File: src/rtl/circuit_breaker_ctrl.sv
// Trading circuit breaker: HALT -> COOLDOWN -> IDLE sequencing with retrip escalation.
// Optional lockout on repeated trips is enabled by defining CB_LOCKOUT_EN.
`timescale 1ns/1ps
module circuit_breaker_ctrl #(
  parameter int unsigned COOLDOWN_CYCLES = 16,
  parameter int unsigned LOCKOUT_TRIPS   = 3
) (
  input  logic       clk,
  input  logic       rst,
  input  logic       cb_load,
  input  logic [7:0] cb_param,
  input  logic [1:0] cb_type,
  input  logic       manual_release,
  output logic       trade_enable,
  output logic       throttle,
  output logic [1:0] cb_state,
  output logic [7:0] remaining,
  output logic       trip_pulse,
  output logic [7:0] trip_count,
  output logic [1:0] last_type
);

  typedef enum logic [1:0] {
    ST_IDLE     = 2'd0,
    ST_HALT     = 2'd1,
    ST_COOLDOWN = 2'd2,
    ST_LOCKOUT  = 2'd3
  } cb_state_e;

  localparam logic [7:0] COOL_LEN   = 8'(COOLDOWN_CYCLES);
  localparam logic [3:0] LOCK_TRIPS = 4'(LOCKOUT_TRIPS);

  cb_state_e  state_r;
  logic [7:0] remaining_r;
  logic [3:0] retrip_r;
  logic [7:0] trip_count_r;
  logic [1:0] last_type_r;
  logic       trip_pulse_r;
  logic       trade_enable_r;
  logic       throttle_r;

  cb_state_e  state_s;
  logic [7:0] remaining_s;
  logic [3:0] retrip_s;
  logic       accept_s;
  logic [3:0] retrip_inc_s;
  logic       lock_hit_s;
  logic [7:0] rem_dec_s;
  logic       trade_enable_s;
  logic       throttle_s;

  // Trips are dead while locked out; a zero-length halt request is not a trip.
  assign accept_s  = cb_load && (cb_param != 8'd0) && (state_r != ST_LOCKOUT);
  assign rem_dec_s = remaining_r - 8'd1;

`ifdef CB_LOCKOUT_EN
  assign retrip_inc_s = retrip_r + 4'd1;
  assign lock_hit_s   = (retrip_inc_s == LOCK_TRIPS);
`else
  logic unused_release_s;
  assign unused_release_s = manual_release;
  assign retrip_inc_s     = (retrip_r >= LOCK_TRIPS) ? LOCK_TRIPS : (retrip_r + 4'd1);
  assign lock_hit_s       = 1'b0;
`endif

  // Next-state, remaining-cycle and retrip-counter logic.
  always_comb begin
    state_s     = state_r;
    remaining_s = remaining_r;
    retrip_s    = retrip_r;
    case (state_r)
      ST_IDLE: begin
        if (accept_s) begin
          state_s     = ST_HALT;
          remaining_s = cb_param;
          retrip_s    = 4'd1;
        end else begin
          remaining_s = 8'd0;
        end
      end
      ST_HALT: begin
        if (accept_s) begin
          retrip_s = retrip_inc_s;
          if (lock_hit_s) begin
            state_s     = ST_LOCKOUT;
            remaining_s = 8'd0;
          end else begin
            // A retrip may lengthen the halt but never shorten it.
            remaining_s = (rem_dec_s > cb_param) ? rem_dec_s : cb_param;
          end
        end else if (remaining_r == 8'd1) begin
          state_s     = ST_COOLDOWN;
          remaining_s = COOL_LEN;
        end else begin
          remaining_s = rem_dec_s;
        end
      end
      ST_COOLDOWN: begin
        if (accept_s) begin
          retrip_s = retrip_inc_s;
          if (lock_hit_s) begin
            state_s     = ST_LOCKOUT;
            remaining_s = 8'd0;
          end else begin
            state_s     = ST_HALT;
            remaining_s = cb_param;
          end
        end else if (remaining_r == 8'd1) begin
          state_s     = ST_IDLE;
          remaining_s = 8'd0;
          retrip_s    = 4'd0;
        end else begin
          remaining_s = rem_dec_s;
        end
      end
      ST_LOCKOUT: begin
        remaining_s = 8'd0;
`ifdef CB_LOCKOUT_EN
        if (manual_release) begin
          state_s  = ST_IDLE;
          retrip_s = 4'd0;
        end else begin
          state_s = ST_LOCKOUT;
        end
`else
        state_s  = ST_IDLE;
        retrip_s = 4'd0;
`endif
      end
      default: begin
        state_s     = ST_IDLE;
        remaining_s = 8'd0;
        retrip_s    = 4'd0;
      end
    endcase
  end

  // Output flags decoded from the upcoming state so they register alongside it.
  always_comb begin
    trade_enable_s = 1'b0;
    throttle_s     = 1'b0;
    case (state_s)
      ST_IDLE:     trade_enable_s = 1'b1;
      ST_COOLDOWN: begin
        trade_enable_s = 1'b1;
        throttle_s     = 1'b1;
      end
      ST_HALT:     trade_enable_s = 1'b0;
      ST_LOCKOUT:  trade_enable_s = 1'b0;
      default:     trade_enable_s = 1'b0;
    endcase
  end

  // State and registered outputs.
  always_ff @(posedge clk) begin
    if (rst) begin
      state_r        <= ST_IDLE;
      remaining_r    <= 8'd0;
      retrip_r       <= 4'd0;
      trip_count_r   <= 8'd0;
      last_type_r    <= 2'd0;
      trip_pulse_r   <= 1'b0;
      trade_enable_r <= 1'b1;
      throttle_r     <= 1'b0;
    end else begin
      state_r        <= state_s;
      remaining_r    <= remaining_s;
      retrip_r       <= retrip_s;
      trip_pulse_r   <= accept_s;
      trade_enable_r <= trade_enable_s;
      throttle_r     <= throttle_s;
      if (accept_s) begin
        last_type_r <= cb_type;
        if (trip_count_r != 8'hFF) begin
          trip_count_r <= trip_count_r + 8'd1;
        end
      end
    end
  end

  assign cb_state     = state_r;
  assign remaining    = remaining_r;
  assign trip_count   = trip_count_r;
  assign last_type    = last_type_r;
  assign trip_pulse   = trip_pulse_r;
  assign trade_enable = trade_enable_r;
  assign throttle     = throttle_r;

endmodule
File: config.mk
export PLATFORM = ihp-sg13g2
export DESIGN_NAME = circuit_breaker_ctrl
export DESIGN_NICKNAME = d
export VERILOG_FILES = /design/src/rtl/circuit_breaker_ctrl.sv
export SDC_FILE = /design/constraint.sdc
export NUM_CORES = 1
export LEC_CHECK = 0
export BUFFER_PORTS_ARGS = -buffer_cell sg13g2_buf_2
export CORE_MARGIN = 25
export CORE_UTILIZATION = 57
export CTS_BUF_LIST = sg13g2_buf_8
export DETAILED_ROUTE_END_ITERATION = 6
export GPL_ROUTABILITY_DRIVEN = 1
export MAX_ROUTING_LAYER = Metal4
export PLACE_DENSITY = 0.84
export SETUP_SLACK_MARGIN = 0.02
export SLEW_MARGIN = 20
export SYNTH_ARGS = -nofsm -noshare
export SYNTH_HDL_FRONTEND = slang
export SYNTH_SLANG_ARGS = --single-unit
File: constraint.sdc
create_clock -name clk -period 1.66 [get_ports clk]
set_input_delay 0 -clock clk [delete_from_list [all_inputs] [get_ports clk]]
set_output_delay 0 -clock clk [all_outputs]
set_load 0.01 [all_outputs]
File: ihp-sg13g2_excerpts/config.mk
# From ihp-sg13g2/config.mk (excerpt)
# The design's config.mk overrides what is set with ?=.
export DONT_USE_CELLS += \
sg13g2_lgcp_1 \
sg13g2_sighold \
sg13g2_slgcp_1 \
sg13g2_dfrbp_2
export IO_PLACER_V ?= Metal2
export IO_PLACER_H ?= Metal3
export CORE_MARGIN ?= 17.5
export PLACE_DENSITY ?= 0.65
export MIN_ROUTING_LAYER    ?= Metal2
export MAX_ROUTING_LAYER    ?= Metal5
File: ihp-sg13g2_excerpts/tech.lef
# From ihp-sg13g2/lef/sg13g2_tech.lef (excerpt)
LAYER Metal1
  TYPE ROUTING ;
  DIRECTION HORIZONTAL ;
  PITCH 0.42 ;
  WIDTH 0.16 ;
END Metal1
LAYER Metal2
  TYPE ROUTING ;
  DIRECTION VERTICAL ;
  PITCH 0.48 ;
  WIDTH 0.20 ;
END Metal2
LAYER Metal3
  TYPE ROUTING ;
  DIRECTION HORIZONTAL ;
  PITCH 0.42 ;
  WIDTH 0.20 ;
END Metal3
LAYER Metal4
  TYPE ROUTING ;
  DIRECTION VERTICAL ;
  PITCH 0.48 ;
  WIDTH 0.20 ;
END Metal4
LAYER Metal5
  TYPE ROUTING ;
  DIRECTION HORIZONTAL ;
  PITCH 0.42 ;
  WIDTH 0.20 ;
END Metal5
# From ihp-sg13g2/lef/sg13g2_stdcell.lef (excerpt)
SITE CoreSite
  CLASS CORE ;
  SIZE 0.48 BY 3.78 ;
END CoreSite
File: ihp-sg13g2_excerpts/setRC.tcl
# From ihp-sg13g2/setRC.tcl (excerpt)
# kohm/um and pF/um, for estimates until the routed wires are extracted.
set_layer_rc -layer Metal2 -resistance 2.53519E-03 -capacitance 1.69121E-04
set_layer_rc -layer Metal3 -resistance 1.54329E-03 -capacitance 1.82832E-04
set_layer_rc -layer Metal4 -resistance 6.31424E-04 -capacitance 1.66454E-04
set_layer_rc -layer Metal5 -resistance 6.84051E-04 -capacitance 8.57431E-05
set_wire_rc -signal -resistance 2.07259E-03 -capacitance 1.73072E-04
set_wire_rc -clock -resistance 2.48603E-03 -capacitance 1.44812E-04
File: ihp-sg13g2_excerpts/cells.lib
/* Excerpt of the cell library that the flow read, with its values unchanged. It holds, for a
   selection of cell families, the type with the most total area after synthesis (run 1). It also
   covers part of the worst setup path after synthesis (run 1). Some of that path's arcs have their
   delay table, with only the index points near the path's slews and loads. Where several tables fit
   an arc's edges, the slowest sets its delay; tables that set no delay on this path are left out.
   Everything else is left out. */
/* ihp-sg13g2/lib/sg13g2_stdcell_typ_1p20V_25C.lib */
library (sg13g2_stdcell_typ_1p20V_25C) {
  delay_model : table_lookup;
  capacitive_load_unit (1,pf);
  leakage_power_unit : "1pW";
  time_unit : "1ns";
  voltage_unit : "1V";
  nom_temperature : 25;
  nom_voltage : 1.2;
  operating_conditions (sg13g2_stdcell_typ_1p20V_25C) {
    process : 1;
    temperature : 25;
    voltage : 1.2;
  }
  lu_table_template (TIMING_DELAY_7x7ds1) {
    variable_1 : input_net_transition;
    variable_2 : total_output_net_capacitance;
  }
  cell (sg13g2_a221oi_1) {
    area : 14.5152;
    cell_leakage_power : 157.856;
    pin (Y) {
      direction : "output";
      function : "!((A1*A2)+(B1*B2)+C1)";
      timing () {
        related_pin : "B1";
        timing_sense : negative_unate;
        timing_type : combinational;
        when : "(A1 * !A2 * B2 * !C1)";
        cell_rise (TIMING_DELAY_7x7ds1) {
          index_1 ("0.0186, 0.0966, 0.174");
          index_2 ("0.001, 0.0234");
          values ( \
            "0.0954356, 0.296232", \
            "0.122105, 0.32595", \
            "0.141586, 0.351917" \
          );
        }
      }
    }
    pin (A1) {
      direction : "input";
      capacitance : 0.00296655;
    }
    pin (A2) {
      direction : "input";
      capacitance : 0.00300247;
    }
    pin (B1) {
      direction : "input";
      capacitance : 0.00292453;
    }
    pin (B2) {
      direction : "input";
      capacitance : 0.00302059;
    }
    pin (C1) {
      direction : "input";
      capacitance : 0.0028559;
    }
  }
  cell (sg13g2_buf_8) {
    area : 23.5872;
    pin (X) {
      direction : "output";
      function : "A";
      timing () {
        related_pin : "A";
        timing_sense : positive_unate;
        timing_type : combinational;
        cell_fall (TIMING_DELAY_7x7ds1) {
          index_1 ("0.0186, 0.0966");
          index_2 ("0.001, 0.1872");
          values ( \
            "0.0630408, 0.128584", \
            "0.100198, 0.166951" \
          );
        }
      }
    }
    pin (A) {
      direction : "input";
      capacitance : 0.00856578;
    }
  }
  cell (sg13g2_dfrbpq_1) {
    area : 48.9888;
    cell_leakage_power : 510.516;
    pin (Q) {
      direction : "output";
      function : "IQ";
    }
    pin (CLK) {
      direction : "input";
      capacitance : 0.00276968;
    }
    pin (D) {
      direction : "input";
      capacitance : 0.00141962;
    }
    pin (RESET_B) {
      direction : "input";
      capacitance : 0.00508666;
    }
    ff (IQ,IQN) {
      clear : "RESET_B'";
      clocked_on : "CLK";
      next_state : "D";
    }
  }
  cell (sg13g2_nand2_2) {
    area : 10.8864;
    pin (Y) {
      direction : "output";
      function : "!(A*B)";
      timing () {
        related_pin : "A";
        timing_sense : negative_unate;
        timing_type : combinational;
        cell_fall (TIMING_DELAY_7x7ds1) {
          index_1 ("0.0966, 0.174, 0.3294");
          index_2 ("0.001, 0.0468");
          values ( \
            "0.0486642, 0.169885", \
            "0.0604594, 0.205843", \
            "0.0763355, 0.262417" \
          );
        }
      }
    }
    pin (A) {
      direction : "input";
      capacitance : 0.00559162;
    }
    pin (B) {
      direction : "input";
      capacitance : 0.00571313;
    }
  }
  cell (sg13g2_nor2_1) {
    area : 7.2576;
    cell_leakage_power : 82.9235;
    pin (Y) {
      direction : "output";
      function : "!(A+B)";
    }
    pin (A) {
      direction : "input";
      capacitance : 0.00304068;
    }
    pin (B) {
      direction : "input";
      capacitance : 0.00291906;
    }
  }
  cell (sg13g2_nor4_2) {
    area : 21.7728;
    pin (Y) {
      direction : "output";
      function : "!(A+B+C+D)";
      timing () {
        related_pin : "C";
        timing_sense : negative_unate;
        timing_type : combinational;
        cell_rise (TIMING_DELAY_7x7ds1) {
          index_1 ("0.0186, 0.0966, 0.174");
          index_2 ("0.001, 0.0468");
          values ( \
            "0.0914896, 0.366506", \
            "0.115165, 0.392629", \
            "0.13108, 0.416917" \
          );
        }
      }
    }
    pin (A) {
      direction : "input";
      capacitance : 0.00575888;
    }
    pin (B) {
      direction : "input";
      capacitance : 0.00571716;
    }
    pin (C) {
      direction : "input";
      capacitance : 0.00567206;
    }
    pin (D) {
      direction : "input";
      capacitance : 0.00553397;
    }
  }
}
=== Word level (Yosys, flattened, before mapping) ===
Cells that the tools add are included.

* Add/sub/neg operators: 2
* $lt $le $gt $ge: 1
* Equality and inequality tests: 9
* Mux-type cells: 15
* Reductions and logical operators: 8

{| class="wikitable"
|+ Operators with widths
! kind !! number
|-
| two-way mux 8 bit || 6
|-
| one-hot mux 8 bit (4 select lines) || 1
|-
| two-way mux 2 bit || 5
|-
| adder 8 x 1 -> 8 bit, second input constant || 1
|-
| == test 2 bit, second input constant || 4
|-
| == test 8 x 1 -> 1 bit, second input constant || 1
|-
| > comparator 8 bit || 1
|-
| inequality test 8 bit, second input constant || 1
|-
| one-hot mux 2 bit (4 select lines) || 1
|-
| nonzero test 8 bit || 1
|-
| subtractor 8 x 1 -> 8 bit, second input constant || 1
|-
| == test 2 x 1 -> 1 bit, second input constant || 2
|-
| zero test 2 bit || 2
|-
| OR reduction 2 bit || 2
|-
| logical AND 1 bit || 2
|-
| inequality test 2 bit, second input constant || 1
|-
| one-hot mux 1 bit (2 select lines) || 1
|-
| AND reduction 2 bit || 1
|-
| two-way mux 1 bit || 1
|}

* Flip-flop bits (word level): 23
* Bits of input ports: 14
* Output and inout bits: 23
* Word-level logic and storage cells: 42

=== Logic depth before layout (Yosys ltp) ===
Gate-level depths: netlist (run 1).

* Depth in word-level cells: 8
* Gate-level depth with buffers: 9
* Depth with buffers taken out: 7

=== Least setup slack after synthesis (run 1) ===
Ideal clock, no wire load.

* Kind: reg-to-reg
* From: register remaining_r[0], in the netlist remaining[0]
* To: register remaining_r[0], in the netlist remaining[0]
* Library setup time: 128 ps
* Data arrival time: 1289 ps
* Slack: 243 ps
* Stages on the path, launching flop included: 9
* Buffers on the path: 1
* Path through: dfrbpq_1 -> buf_8 -> nor4_2 -> xnor2_1 -> a21oi_2 -> a221oi_1 -> nand2_2 -> a21o_2 -> o21ai_1

* Longest elaborated chain between the ends: 5

{| class="wikitable"
|+ RTL lines
! what !! RTL line !! RTL
|-
| start, declared || 34 || <nowiki>logic [7:0] remaining_r;</nowiki>
|-
| start signal, assigned || 167 || <nowiki>remaining_r <= remaining_s;</nowiki>
|-
| subtractor 8 x 1 -> 8 bit || 54 || <nowiki>assign rem_dec_s = remaining_r - 8'd1;</nowiki>
|-
| > comparator 8 bit || 89 || <nowiki>remaining_s = (rem_dec_s > cb_param) ? rem_dec_s : cb_param;</nowiki>
|-
| two-way mux 8 bit || 89 ||
|-
| two-way mux 8 bit || 82 || <nowiki>if (accept_s) begin</nowiki>
|-
| one-hot mux 8 bit (4 select lines) * || 71 || <nowiki>case (state_r)</nowiki>
|}

Mark *: on every way between the ends. The rest lies on a longest branch, timed or not.
A chain may end at the register's enable or synchronous reset.

=== Final worst setup path (run 1) ===
* From: register remaining_r[2], in the netlist remaining[2]
* To: register remaining_r[1], in the netlist remaining[1]

Same word-level chain as after synthesis.

=== The excerpt's cells in the synthesized netlist (run 1) ===
{| class="wikitable"
|+ Instances and area
! cell !! number !! total area (um^2)
|-
| dfrbpq_1 || 22 || 1077.8
|-
| nor2_1 || 23 || 166.9
|-
| a221oi_1 || 11 || 159.7
|-
| buf_8 || 1 || 23.6
|-
| nor4_2 || 1 || 21.8
|-
| nand2_2 || 1 || 10.9
|-
| other types (26) || 138 || 1320.7
|-
| all cells || 197 || 2781.2
|}

=== Cell delays on the worst setup path before layout (run 1) ===
Ideal clock, no wire load.

* Kind: reg-to-reg
* Clock arrival at the launching flip-flop: 0.0000 ns

{| class="wikitable"
|+ Arcs
! cell !! pins !! edges !! slew at the input (ns) !! load (pF) !! cell delay (ns)
|-
| dfrbpq_1 || CLK to Q || rise to fall || 0.0000 || 0.0184 || 0.1879
|-
| buf_8 || A to X || fall to fall || 0.0644 || 0.0313 || 0.0957
|-
| nor4_2 || C to Y || fall to rise || 0.0287 || 0.0080 || 0.1364
|-
| xnor2_1 || B to Y || rise to rise || 0.1379 || 0.0247 || 0.2419
|-
| a21oi_2 || A2 to Y || rise to fall || 0.2366 || 0.0060 || 0.1110
|-
| a221oi_1 || B1 to Y || fall to rise || 0.0630 || 0.0057 || 0.1530
|-
| nand2_2 || A to Y || rise to fall || 0.1424 || 0.0207 || 0.1140
|-
| a21o_2 || A1 to X || fall to fall || 0.0910 || 0.0189 || 0.1747
|-
| o21ai_1 || A2 to Y || fall to rise || 0.0544 || 0.0014 || 0.0749
|}

* Data arrival time: 1.2894 ns
* Required time: 1.5324 ns
* Slack: 0.2430 ns

==> flow_metrics.tcl, run 1 <==
set metrics [dict create \
    routed_wl_um 6220 \
    via_count 1594 \
    cts_buffer_depth 2 \
    ctsResizeCount 0 \
    routedWlPerCell_um 22.7 \
    place_congestion 0.599 \
    grtUsageTotal_pct 8.48 \
    cts_setup_buffers 0 \
    die_w_um 120 \
    slew_headroom_pct 88.6 \
    setup_viol 0 \
    leakage_nw 93.6 \
    fin_crit_sh_pct 93.3 \
    p_per_area_nw_per_um2 507 \
    swShare_pct 29.2 \
    clockPowerShare_pct 20.8 \
    drc 0 \
    ys_ff_latch 22 \
    crit_type "reg -> reg" \
    synthDistinctLibCells 32 \
    finalCriticalPeriod_ns 1.55 \
    ir_worst_vdd_mv 10.6 \
    io_pins 37 \
    worstSkewPairLatency_ns 0.14 \
    synth_ff_type "dfrbpq_1" \
    final_cell_mix "buf_2, nor2_1, dfrbpq_1, tiehi, inv_1" \
    p_sw_uw 515 \
    synth_cells 197 \
    drv_fanout 0 \
    area_delta_synth_final_pct 24.8 \
    syn_area_um2 2780 \
    overflow 0 \
    setup_slack_ns 0.111 \
    skew_ns 0.00461 \
    p_int_mw 1.25 \
    cts_root_buf "buf_8" \
    seq_power_share_pct 47.3 \
    core-area_um2 4700 \
    report.final.slew_viol_count 0 \
    tap_cells 0 \
    nets 288 \
    cts.clk_slew.worst_paths_ns 0.03 \
    drt_first_iter_violations 161 \
    fp.dieH_um 120 \
    cts_tree "built" \
    fmax_mhz 645 \
    grt_max_degree 9 \
    drive_gt1_share_pct 17.2 \
    final.setup.tns_ns 0 \
    critPathArrivalTime_ns 1.56 \
    critPathRequiredTime_ns 1.67 \
    ys_seq_area_share_pct 38.8 \
    cts_hold_buffers 0 \
    worstSetupEndpointType "flip-flop" \
    final_common_cell "buf_2" \
    htreeDepth 2 \
    rsz0062_at_grt "false" \
    antenna_cells 0 \
    grt_pass1_vias 1536 \
    antenna_found_initial 0 \
    synth.avg_cell_area_um2 14.1 \
    initial_utilization_pct 59.1 \
    worst-path-max-fanout 8 \
    worstMarginPinSlew_ns 0.286 \
    cts_made_buffers 5 \
    dp_worst_setup_slack_ns 0.117 \
    die_area_um2 14400 \
    crit_path_start_kind "flip-flop" \
    dp_hpwl_um 4920 \
    cts.sinks 22 \
    maxCapViolations 0 \
    hold_viol 0 \
    status "complete, no violations" \
    core.rowCount 18 \
    hp-class "in -> reg" \
    grt_pass1_wl_um 9720 \
    p_comb_share_pct 31.9 \
    port_buffers 35 \
    first_pass_iters 4 \
    totalPowerFinal_mw 1.76 \
    viasPerCell 5.82 \
    yosysWarnings 1 \
    ant_nets 0 \
]
[Yosys cell counts, types with 6 or more instances]
master    number  area, µm²
a22oi_1        6       65.1
nor2b_1        6       54.4
inv_1         18       98.0
nor2_1        23        167
o21ai_1       12        109
a21oi_1       14        127
and3_1         6       76.2
nor3_1         8       72.6
dfrbpq_1      22       1080
nand2_1       15        109
nand3_1        6       54.4
a221oi_1      11        160
a21o_1         8        102
xor2_1         7        102
[through the flow]
| step | hold slack (ns) | util [%] | instance area, µm² | instances |
|---|---|---|---|---|
| 2_1_floorplan | 0.0587 | - | 2930 | 218 |
| 3_3_place_gp | 0.173 | 69.9 | 3290 | 261 |
| 3_5_place_dp | 0.181 | 69.9 | 3290 | 261 |
| 4_1_cts | 0.0279 | 72.7 | 3420 | 268 |
| 5_1_grt | 0.0337 | 73.8 | 3470 | 274 |
| 6_report | 0.0341 | 73.8 | 3470 | 274 |
[path summary, 6_finish.rpt]
path / from / end / slack, ns / cells past startpoint
hold / removal: cb_type[1] / last_type[1]$_SDFFE_PP0P_ / 0.03 / 3
hold reg to reg: last_type[0]$_SDFFE_PP0P_ / last_type[0]$_SDFFE_PP0P_ / 0.30 / 2
setup reg to reg: remaining[2]$_SDFF_PP0_ / remaining[1]$_SDFF_PP0_ / 0.11 / 8
setup / recovery: remaining[2]$_SDFF_PP0_ / remaining[1]$_SDFF_PP0_ / 0.11 / 8
[layer usage]
| layer | track usage [%] | part of all wire [%] | wire length, µm | vias to the layer above |
|---|---|---|---|---|
| Metal1 | - | - | - | 845 |
| Metal2 | 16.2 | 55 | 3450 | 703 |
| Metal3 | 9.03 | 42 | 2590 | 46 |
| Metal4 | 0 | 2.9 | 182 | 0 |
| Metal5 | - | 0 | 0 | - |
[kinds of logic (layout without fill, tap and decap cells)]
| group | count (synthesis) | in the layout | share of synthesized area (%) |
|---|---|---|---|
| and+or+nand+nor | 84 | 84 | 27.4 |
| AOI/OAI and AO/OA | 53 | 53 | 21.3 |
| other | 1 | 22 | 0.261 |
| DFF | 22 | 22 | 38.8 |
| xor gates and xnor gates | 12 | 12 | 6.26 |
| buffers and inverters | 25 | 81 | 6.07 |
[sequential cells by signal (all words and copies together) (netlist names)]
name and cells:
remaining 8, trip_count 8, cb_state 2, last_type 2
trade_enable 1, trip_pulse 1
[area by class of cell]
type / count / area [µm²]
Multi-Input combinational cell: 149 / 1530
Fill cell: 233 / 1230
Sequential cell: 22 / 1080
Timing Repair Buffer: 56 / 479
Tie cell: 22 / 160
Clock buffer: 5 / 118
Inverter: 18 / 98.0
Clock inverter: 2 / 10.9
[power groups by stage]
stage | sequential, mW | combinational [mW] | clock (mW)
floorplan | 0.836 | 0.341 | 0
global placement | 0.838 | 0.488 | 0
detailed placement | 0.838 | 0.498 | 0
CTS | 0.832 | 0.502 | 0.374
global route | 0.839 | 0.619 | 0.397
finish | 0.832 | 0.562 | 0.367
[critical path, cell delays in order (launching register included)]
cell      delay, ns
dfrbpq_1       0.25
nor4_2         0.20
a21o_1         0.16
nand2_1        0.13
a221oi_1       0.21
nand2_2        0.12
buf_4          0.10
a221oi_1       0.17
o21ai_1        0.08
No activity file was read; power rests on OpenSTA's default activity.
==> run 2: changes to the inputs <==
- ABC_AREA: default -> 1
- CORE_UTILIZATION: 57 -> 56
- PLACE_DENSITY: 0.84 -> 0.83
- RECOVER_POWER: default -> 100
- SKIP_LAST_GASP: default -> 1
==> run 2 against run 1 <==
Critical path depth increased by 4. Sequential cell count unchanged. Fmax increased by 1.1%. Critical path type unchanged. Global-route usage decreased by 1.2 points. Largest cell class unchanged. Via count decreased by 9.5%. Die area decreased by 3.9%. Worst hold slack improved by 0.026 ns. Clock-buffer cell count unchanged. Combinational power decreased by 47%. Utilization decreased by 0.47 points.
==> flow_metrics.tcl, run 2 <==
set metrics [dict create \
    status "complete, no violations" \
    instances_no_fill 265 \
    synth_top_cell_by_area "dfrbpq_1" \
    die_w_um 117 \
    htreeDepth 2 \
    critPathRequiredTime_ns 1.67 \
    p_per_area_nw_per_um2 454 \
    synth_most_common_cell "nand2_1" \
    worstMarginPinSlew_ns 0.385 \
    area_delta_synth_final_pct 23.3 \
    grt_pass1_wl_um 8060 \
    path_depth 12 \
    synth_compound_area_share_pct 13.3 \
    drv_fanout 0 \
    crit_family "simple AND/OR/NAND/NOR gates" \
    synth_comb_area_leader "simple AND/OR/NAND/NOR gates" \
    hold_depth 3 \
    nets 279 \
    crit_chain "nor2_2, nand3_1, nand2b_1, xnor2_1, inv_1, a22oi_1, nand2_2, nand2_2, nand2_2, nand2_1, nand3_1, a21oi_1" \
    swShare_pct 23.4 \
    seq_power_share_pct 53.9 \
    grt_pass1_vias 1405 \
    hold_viol 0 \
    tap_cells 0 \
    leakage_nw 82.5 \
    grtUsageTotal_pct 7.26 \
    r2r_slack_ns 0.13 \
    core-area_um2 4290 \
    synth_xor_area_share_pct 2.85 \
    cp_num_buf_inv 1 \
    fin_crit_sh_pct 92.3 \
    synth.avg_cell_area_um2 13.0 \
    synthSimpleGateAreaFrac_pct 32.2 \
    hp-class "in -> reg" \
    critPathArrivalTime_ns 1.54 \
    max_stage_delay_ns 0.21 \
    drt_first_iter_violations 108 \
    finalCriticalPeriod_ns 1.53 \
    initial_utilization_pct 59.5 \
    die_area_um2 13800 \
    viasPerCell 5.44 \
    final.setup.tns_ns 0 \
    via_count 1442 \
    worstSkewPairLatency_ns 0.14 \
    synth_ff_type "dfrbpq_1" \
    ant_nets 0 \
    antenna_cells 0 \
    routedWlPerCell_um 19.5 \
    ys_top_cells_by_area "dfrbpq_1, nand2_1, nand3_1, a21oi_1, inv_1" \
    routed_wl_um 5160 \
    place_inst 254 \
    slew_headroom_pct 84.7 \
    antenna_found_initial 0 \
    cts_made_buffers 5 \
    drive_gt1_share_pct 11.3 \
    multi_input_area_um2 1230 \
    seq_area_um2 1080 \
    num-fill-cells 232 \
    crit_path_start_kind "flip-flop" \
    fmax_mhz 652 \
    maxCapViolations 0 \
    dpl-instance-area_um2 3010 \
    io_pins 37 \
    grt_max_degree 9 \
    overflow 0 \
    cts_tree "built" \
    p_comb_share_pct 20.9 \
    syn_area_um2 2550 \
    port_buffers 35 \
    cts_buffer_depth 2 \
    ys_seq_area_share_pct 42.3 \
    dp_hpwl_um 4010 \
    yosysWarnings 1 \
    crit_type "reg -> reg" \
    synthMuxAreaShare_pct 0 \
    p_sw_uw 333 \
    setup_viol 0 \
    first_pass_iters 4 \
    cpMostUsedCell "nand2_2" \
    whs_ns 0.0603 \
    netlist_top_cells_count "nand2_1, inv_1, dfrbpq_1, nand3_1" \
    core.rowCount 17 \
    drc 0 \
    clockPowerShare_pct 25.2 \
    place_congestion 0.617 \
    p_int_mw 1.09 \
    ys_ff_latch 22 \
    post-route-cell-area_um2 3140 \
    synth_cells 196 \
    final_core_util_pct 73.3 \
    fp.dieH_um 117 \
    final_common_cell "buf_1" \
    report.final.slew_viol_count 0 \
    crit_path_top_delay_cell "dfrbpq_2" \
    skew_ns 0.00123 \
    synth_top_area_share_pct 42.3 \
    ir_worst_vdd_mv 2.37 \
    reg2reg_depth 12 \
    worstSetupEndpointType "flip-flop" \
    synthDistinctLibCells 28 \
    cts.clk_slew.worst_paths_ns 0.03 \
    final_cell_mix "buf_1, inv_1, nand2_1" \
    worst-path-max-fanout 8 \
    cts_root_buf "buf_8" \
    cts.sinks 22 \
]
## run 2: changes by cell type in the layout (fill, tap and decap cells not counted), sizes merged, moves of 3 or more
cell    before  now
nand2       16   35
inv         20   33
a21o         9    0
o21ai       12    7
xor2         7    2
and3         6    0
a22oi        6    9
buf         61   50
nand3        6   20
a221oi      11    0
a21oi       15   19
nor3         9    6
## run 2: final timing paths
| path | from | endpoint |
|---|---|---|
| worst max-delay path | remaining[0]$_SDFF_PP0_ | remaining[3]$_SDFF_PP0_ |
| worst min-delay path | cb_param[7] | remaining[7]$_SDFF_PP0_ |
| worst max register to register | remaining[0]$_SDFF_PP0_ | remaining[3]$_SDFF_PP0_ |
| worst min register to register | last_type[1]$_SDFFE_PP0P_ | last_type[1]$_SDFFE_PP0P_ |
## run 2: logic make-up after synthesis
logic type / count (synthesis)
flip-flops: 22
buffers and inverters: 36
AO/OA/AOI/OAI: 35
other: 1
AND/OR/NAND/NOR: 97
XOR/XNOR: 5
## run 2: repair_timing
item / 4_1_cts / 5_1_grt
setup buffers: 0 / 3
endpoints found under the hold margin: 1 / 0
gates resized for setup: 0 / 4
setup endpoints to repair: 0 / 7
hold buffers: 1 / 0
## run 2: cell type report
| class | instances | share of cell area (%) |
|---|---|---|
| multi-input cells | 137 | 39.2 |
| flip-flops and latches | 22 | 34.3 |
| repair buffers | 46 | 11.8 |
| inverters | 31 | 5.48 |
| tie cells | 22 | 5.08 |
| clock buffers | 5 | 3.75 |
| clock inverters | 2 | 0.346 |
## run 2: power groups by stage
stage / Combinational (mW) / Sequential [mW] / Clock [mW]
global placement: 0.280 / 0.776 / 0
finish: 0.298 / 0.770 / 0.360
global route: 0.332 / 0.773 / 0.388
detailed placement: 0.283 / 0.776 / 0
CTS: 0.287 / 0.770 / 0.365
floorplan: 0.199 / 0.781 / 0
## run 2: layer usage
layer   up-vias  track usage, %  wire length (µm)
Metal5        -               -                 0
Metal4        0               0               214
Metal3       42            7.69              2120
Metal2      629            14.0              2830
Metal1      771               -                 -
## run 2: per-stage QoR
| stage | worst slack (ns) | power, mW |
|---|---|---|
| detailed placement | 0.101 | 1.06 |
| global placement | 0.123 | 1.06 |
| CTS | 0.0899 | 1.42 |
| global route | -0.00731 | 1.49 |
| floorplan | 0.242 | 0.980 |
| finish | 0.127 | 1.43 |
## run 2: worst register-to-register path: cells and delay by family (launching register included)
kind | cells | stage delay, ns
buffers and inverters | 1 | 0.08
xor gates and xnor gates | 1 | 0.16
and+or+nand+nor | 8 | 0.74
DFF | 1 | 0.21
AOI/OAI and AO/OA | 2 | 0.20
==> run 3: changes to the inputs <==
==> constraint.sdc (replaced) <==
create_clock -name clk -period 1.66 [get_ports clk]
set_input_delay 0.083 -clock clk [delete_from_list [all_inputs] [get_ports clk]]
set_output_delay 0.083 -clock clk [all_outputs]
set_load 0.01 [all_outputs]
==> run 3 against run 2 <==
Sequential share of layout area up 0.30 points. Die area unchanged. Fmax increased by 1.9%. Utilization is 0.63 points lower. Critical path type unchanged. Final area fell by 0.87%. Worst hold slack better by 0.060 ns. Non-clock buffer count fell by 3. Worst setup slack better by 0.029 ns. Critical path depth unchanged. Largest power group unchanged. Largest cell class unchanged. First-iteration DRC count decreased by 23%.
==> flow_metrics.tcl, run 3 (synthesis results as in run 2) <==
set metrics [dict create \
    status "complete, no violations" \
    hp-class "in -> reg" \
    cts.clk_slew.worst_paths_ns 0.03 \
    first_pass_iters 4 \
    cts_made_buffers 5 \
    io_pins 37 \
    port_buffers 35 \
    worstMarginPinSlew_ns 0.383 \
    grt_pass1_vias 1363 \
    cts.sinks 22 \
    initial_utilization_pct 59.5 \
    overflow 0 \
    slew_headroom_pct 84.7 \
    finalCriticalPeriod_ns 1.50 \
    dp_hpwl_um 4160 \
    via_count 1374 \
    nets 276 \
    area_delta_synth_final_pct 22.2 \
    worst-path-max-fanout 8 \
    final_core_util_pct 72.7 \
    viasPerCell 5.24 \
    crit_type "reg -> reg" \
    core.rowCount 17 \
    report.final.slew_viol_count 0 \
    leakage_nw 82.7 \
    drv_fanout 0 \
    ant_nets 0 \
    critPathArrivalTime_ns 1.51 \
    grt_pass1_wl_um 8060 \
    drive_gt1_share_pct 11.5 \
    hold_viol 0 \
    core-area_um2 4290 \
    final_common_cell "inv_1" \
    ir_worst_vdd_mv 4.58 \
    die_area_um2 13800 \
    cts_tree "built" \
    worstSkewPairLatency_ns 0.14 \
    antenna_found_initial 0 \
    final.setup.tns_ns 0 \
    htreeDepth 2 \
    maxCapViolations 0 \
    antenna_cells 0 \
    rsz0062_at_grt "false" \
    p_per_area_nw_per_um2 454 \
    critPathRequiredTime_ns 1.67 \
    routedWlPerCell_um 19.0 \
    drt_first_iter_violations 83 \
    grtUsageTotal_pct 7.01 \
    skew_ns 0.00183 \
    dpl-instance-area_um2 3010 \
    fmax_mhz 665 \
    routed_wl_um 4970 \
    cts_buffer_depth 2 \
    cts_hold_buffers 0 \
    num-fill-cells 236 \
    worstSetupEndpointType "flip-flop" \
    post-route-cell-area_um2 3120 \
    setup_viol 0 \
    grt_max_degree 9 \
    place_congestion 0.616 \
    fp.dieH_um 117 \
    cts_root_buf "buf_8" \
    tap_cells 0 \
    drc 0 \
    fin_crit_sh_pct 90.6 \
    die_w_um 117 \
    final_cell_mix "inv_1, nand2_1, buf_1" \
    crit_path_start_kind "flip-flop" \
]
## run 3: what timing repair did
action                                 in CTS  in global routing
setup buffers                               0                  1
resized for setup                           0                  4
setup endpoints to repair                   0                  7
endpoints found under the hold margin       0                  0
## run 3: area by class of cell
| cell class | count | area [µm²] | share of cell area (%) |
|---|---|---|---|
| clock buffer | 5 | 118 | 3.78 |
| multi-input combinational | 137 | 1240 | 39.7 |
| timing repair buffer | 43 | 341 | 10.9 |
| tie | 22 | 160 | 5.12 |
| sequential | 22 | 1080 | 34.6 |
| clock inverter | 2 | 10.9 | 0.349 |
| inverter | 31 | 171 | 5.47 |
## run 3: report_power, final
group	total [mW]	switching (mW)	internal, mW
Clock	0.357	0.132	0.226
Sequential	0.770	0.0149	0.755
Combinational	0.287	0.176	0.110
Total	1.41	0.323	1.09
## run 3: metrics by stage
stage	hold WS [ns]	setup slack, ns	power [mW]	cells
global placement	0.271	0.134	1.06	254
detailed placement	0.272	0.111	1.06	254
CTS	0.122	0.100	1.42	261
floorplan	0.197	0.242	0.980	217
global route	0.132	0.0241	1.48	262
finish	0.120	0.156	1.41	262
## run 3: worst max-delay path, stage by stage, from the launching register on
cell and delay, ns:
dfrbpq_2 0.21, nor2_2 0.08, nand3_1 0.13, nand2b_2 0.15, xnor2_1 0.13, inv_1 0.07
a22oi_1 0.11, nand2_2 0.08, nand2_2 0.08, nand2_2 0.11, nand2_1 0.05, nand3_1 0.07
a21oi_1 0.09
## run 3: path summary, 6_finish.rpt
kind | from | end | slack, ns | depth (start not counted)
setup reg to reg | remaining[0]$_SDFF_PP0_ | remaining[5]$_SDFF_PP0_ | 0.16 | 12
setup / recovery | remaining[0]$_SDFF_PP0_ | remaining[5]$_SDFF_PP0_ | 0.16 | 12
hold / removal | rst | trip_count[0]$_SDFFE_PP0P_ | 0.12 | 2
hold reg to reg | last_type[1]$_SDFFE_PP0P_ | last_type[1]$_SDFFE_PP0P_ | 0.29 | 2
## run 3: routing by layer
| layer | up-vias | GRT usage [%] | share of wire [%] | wire length (µm) |
|---|---|---|---|---|
| Metal5 | - | - | 0 | 0 |
| Metal4 | 0 | 0 | 4.5 | 225 |
| Metal3 | 46 | 7.51 | 41 | 2040 |
| Metal2 | 557 | 13.4 | 55 | 2710 |
| Metal1 | 771 | - | - | - |
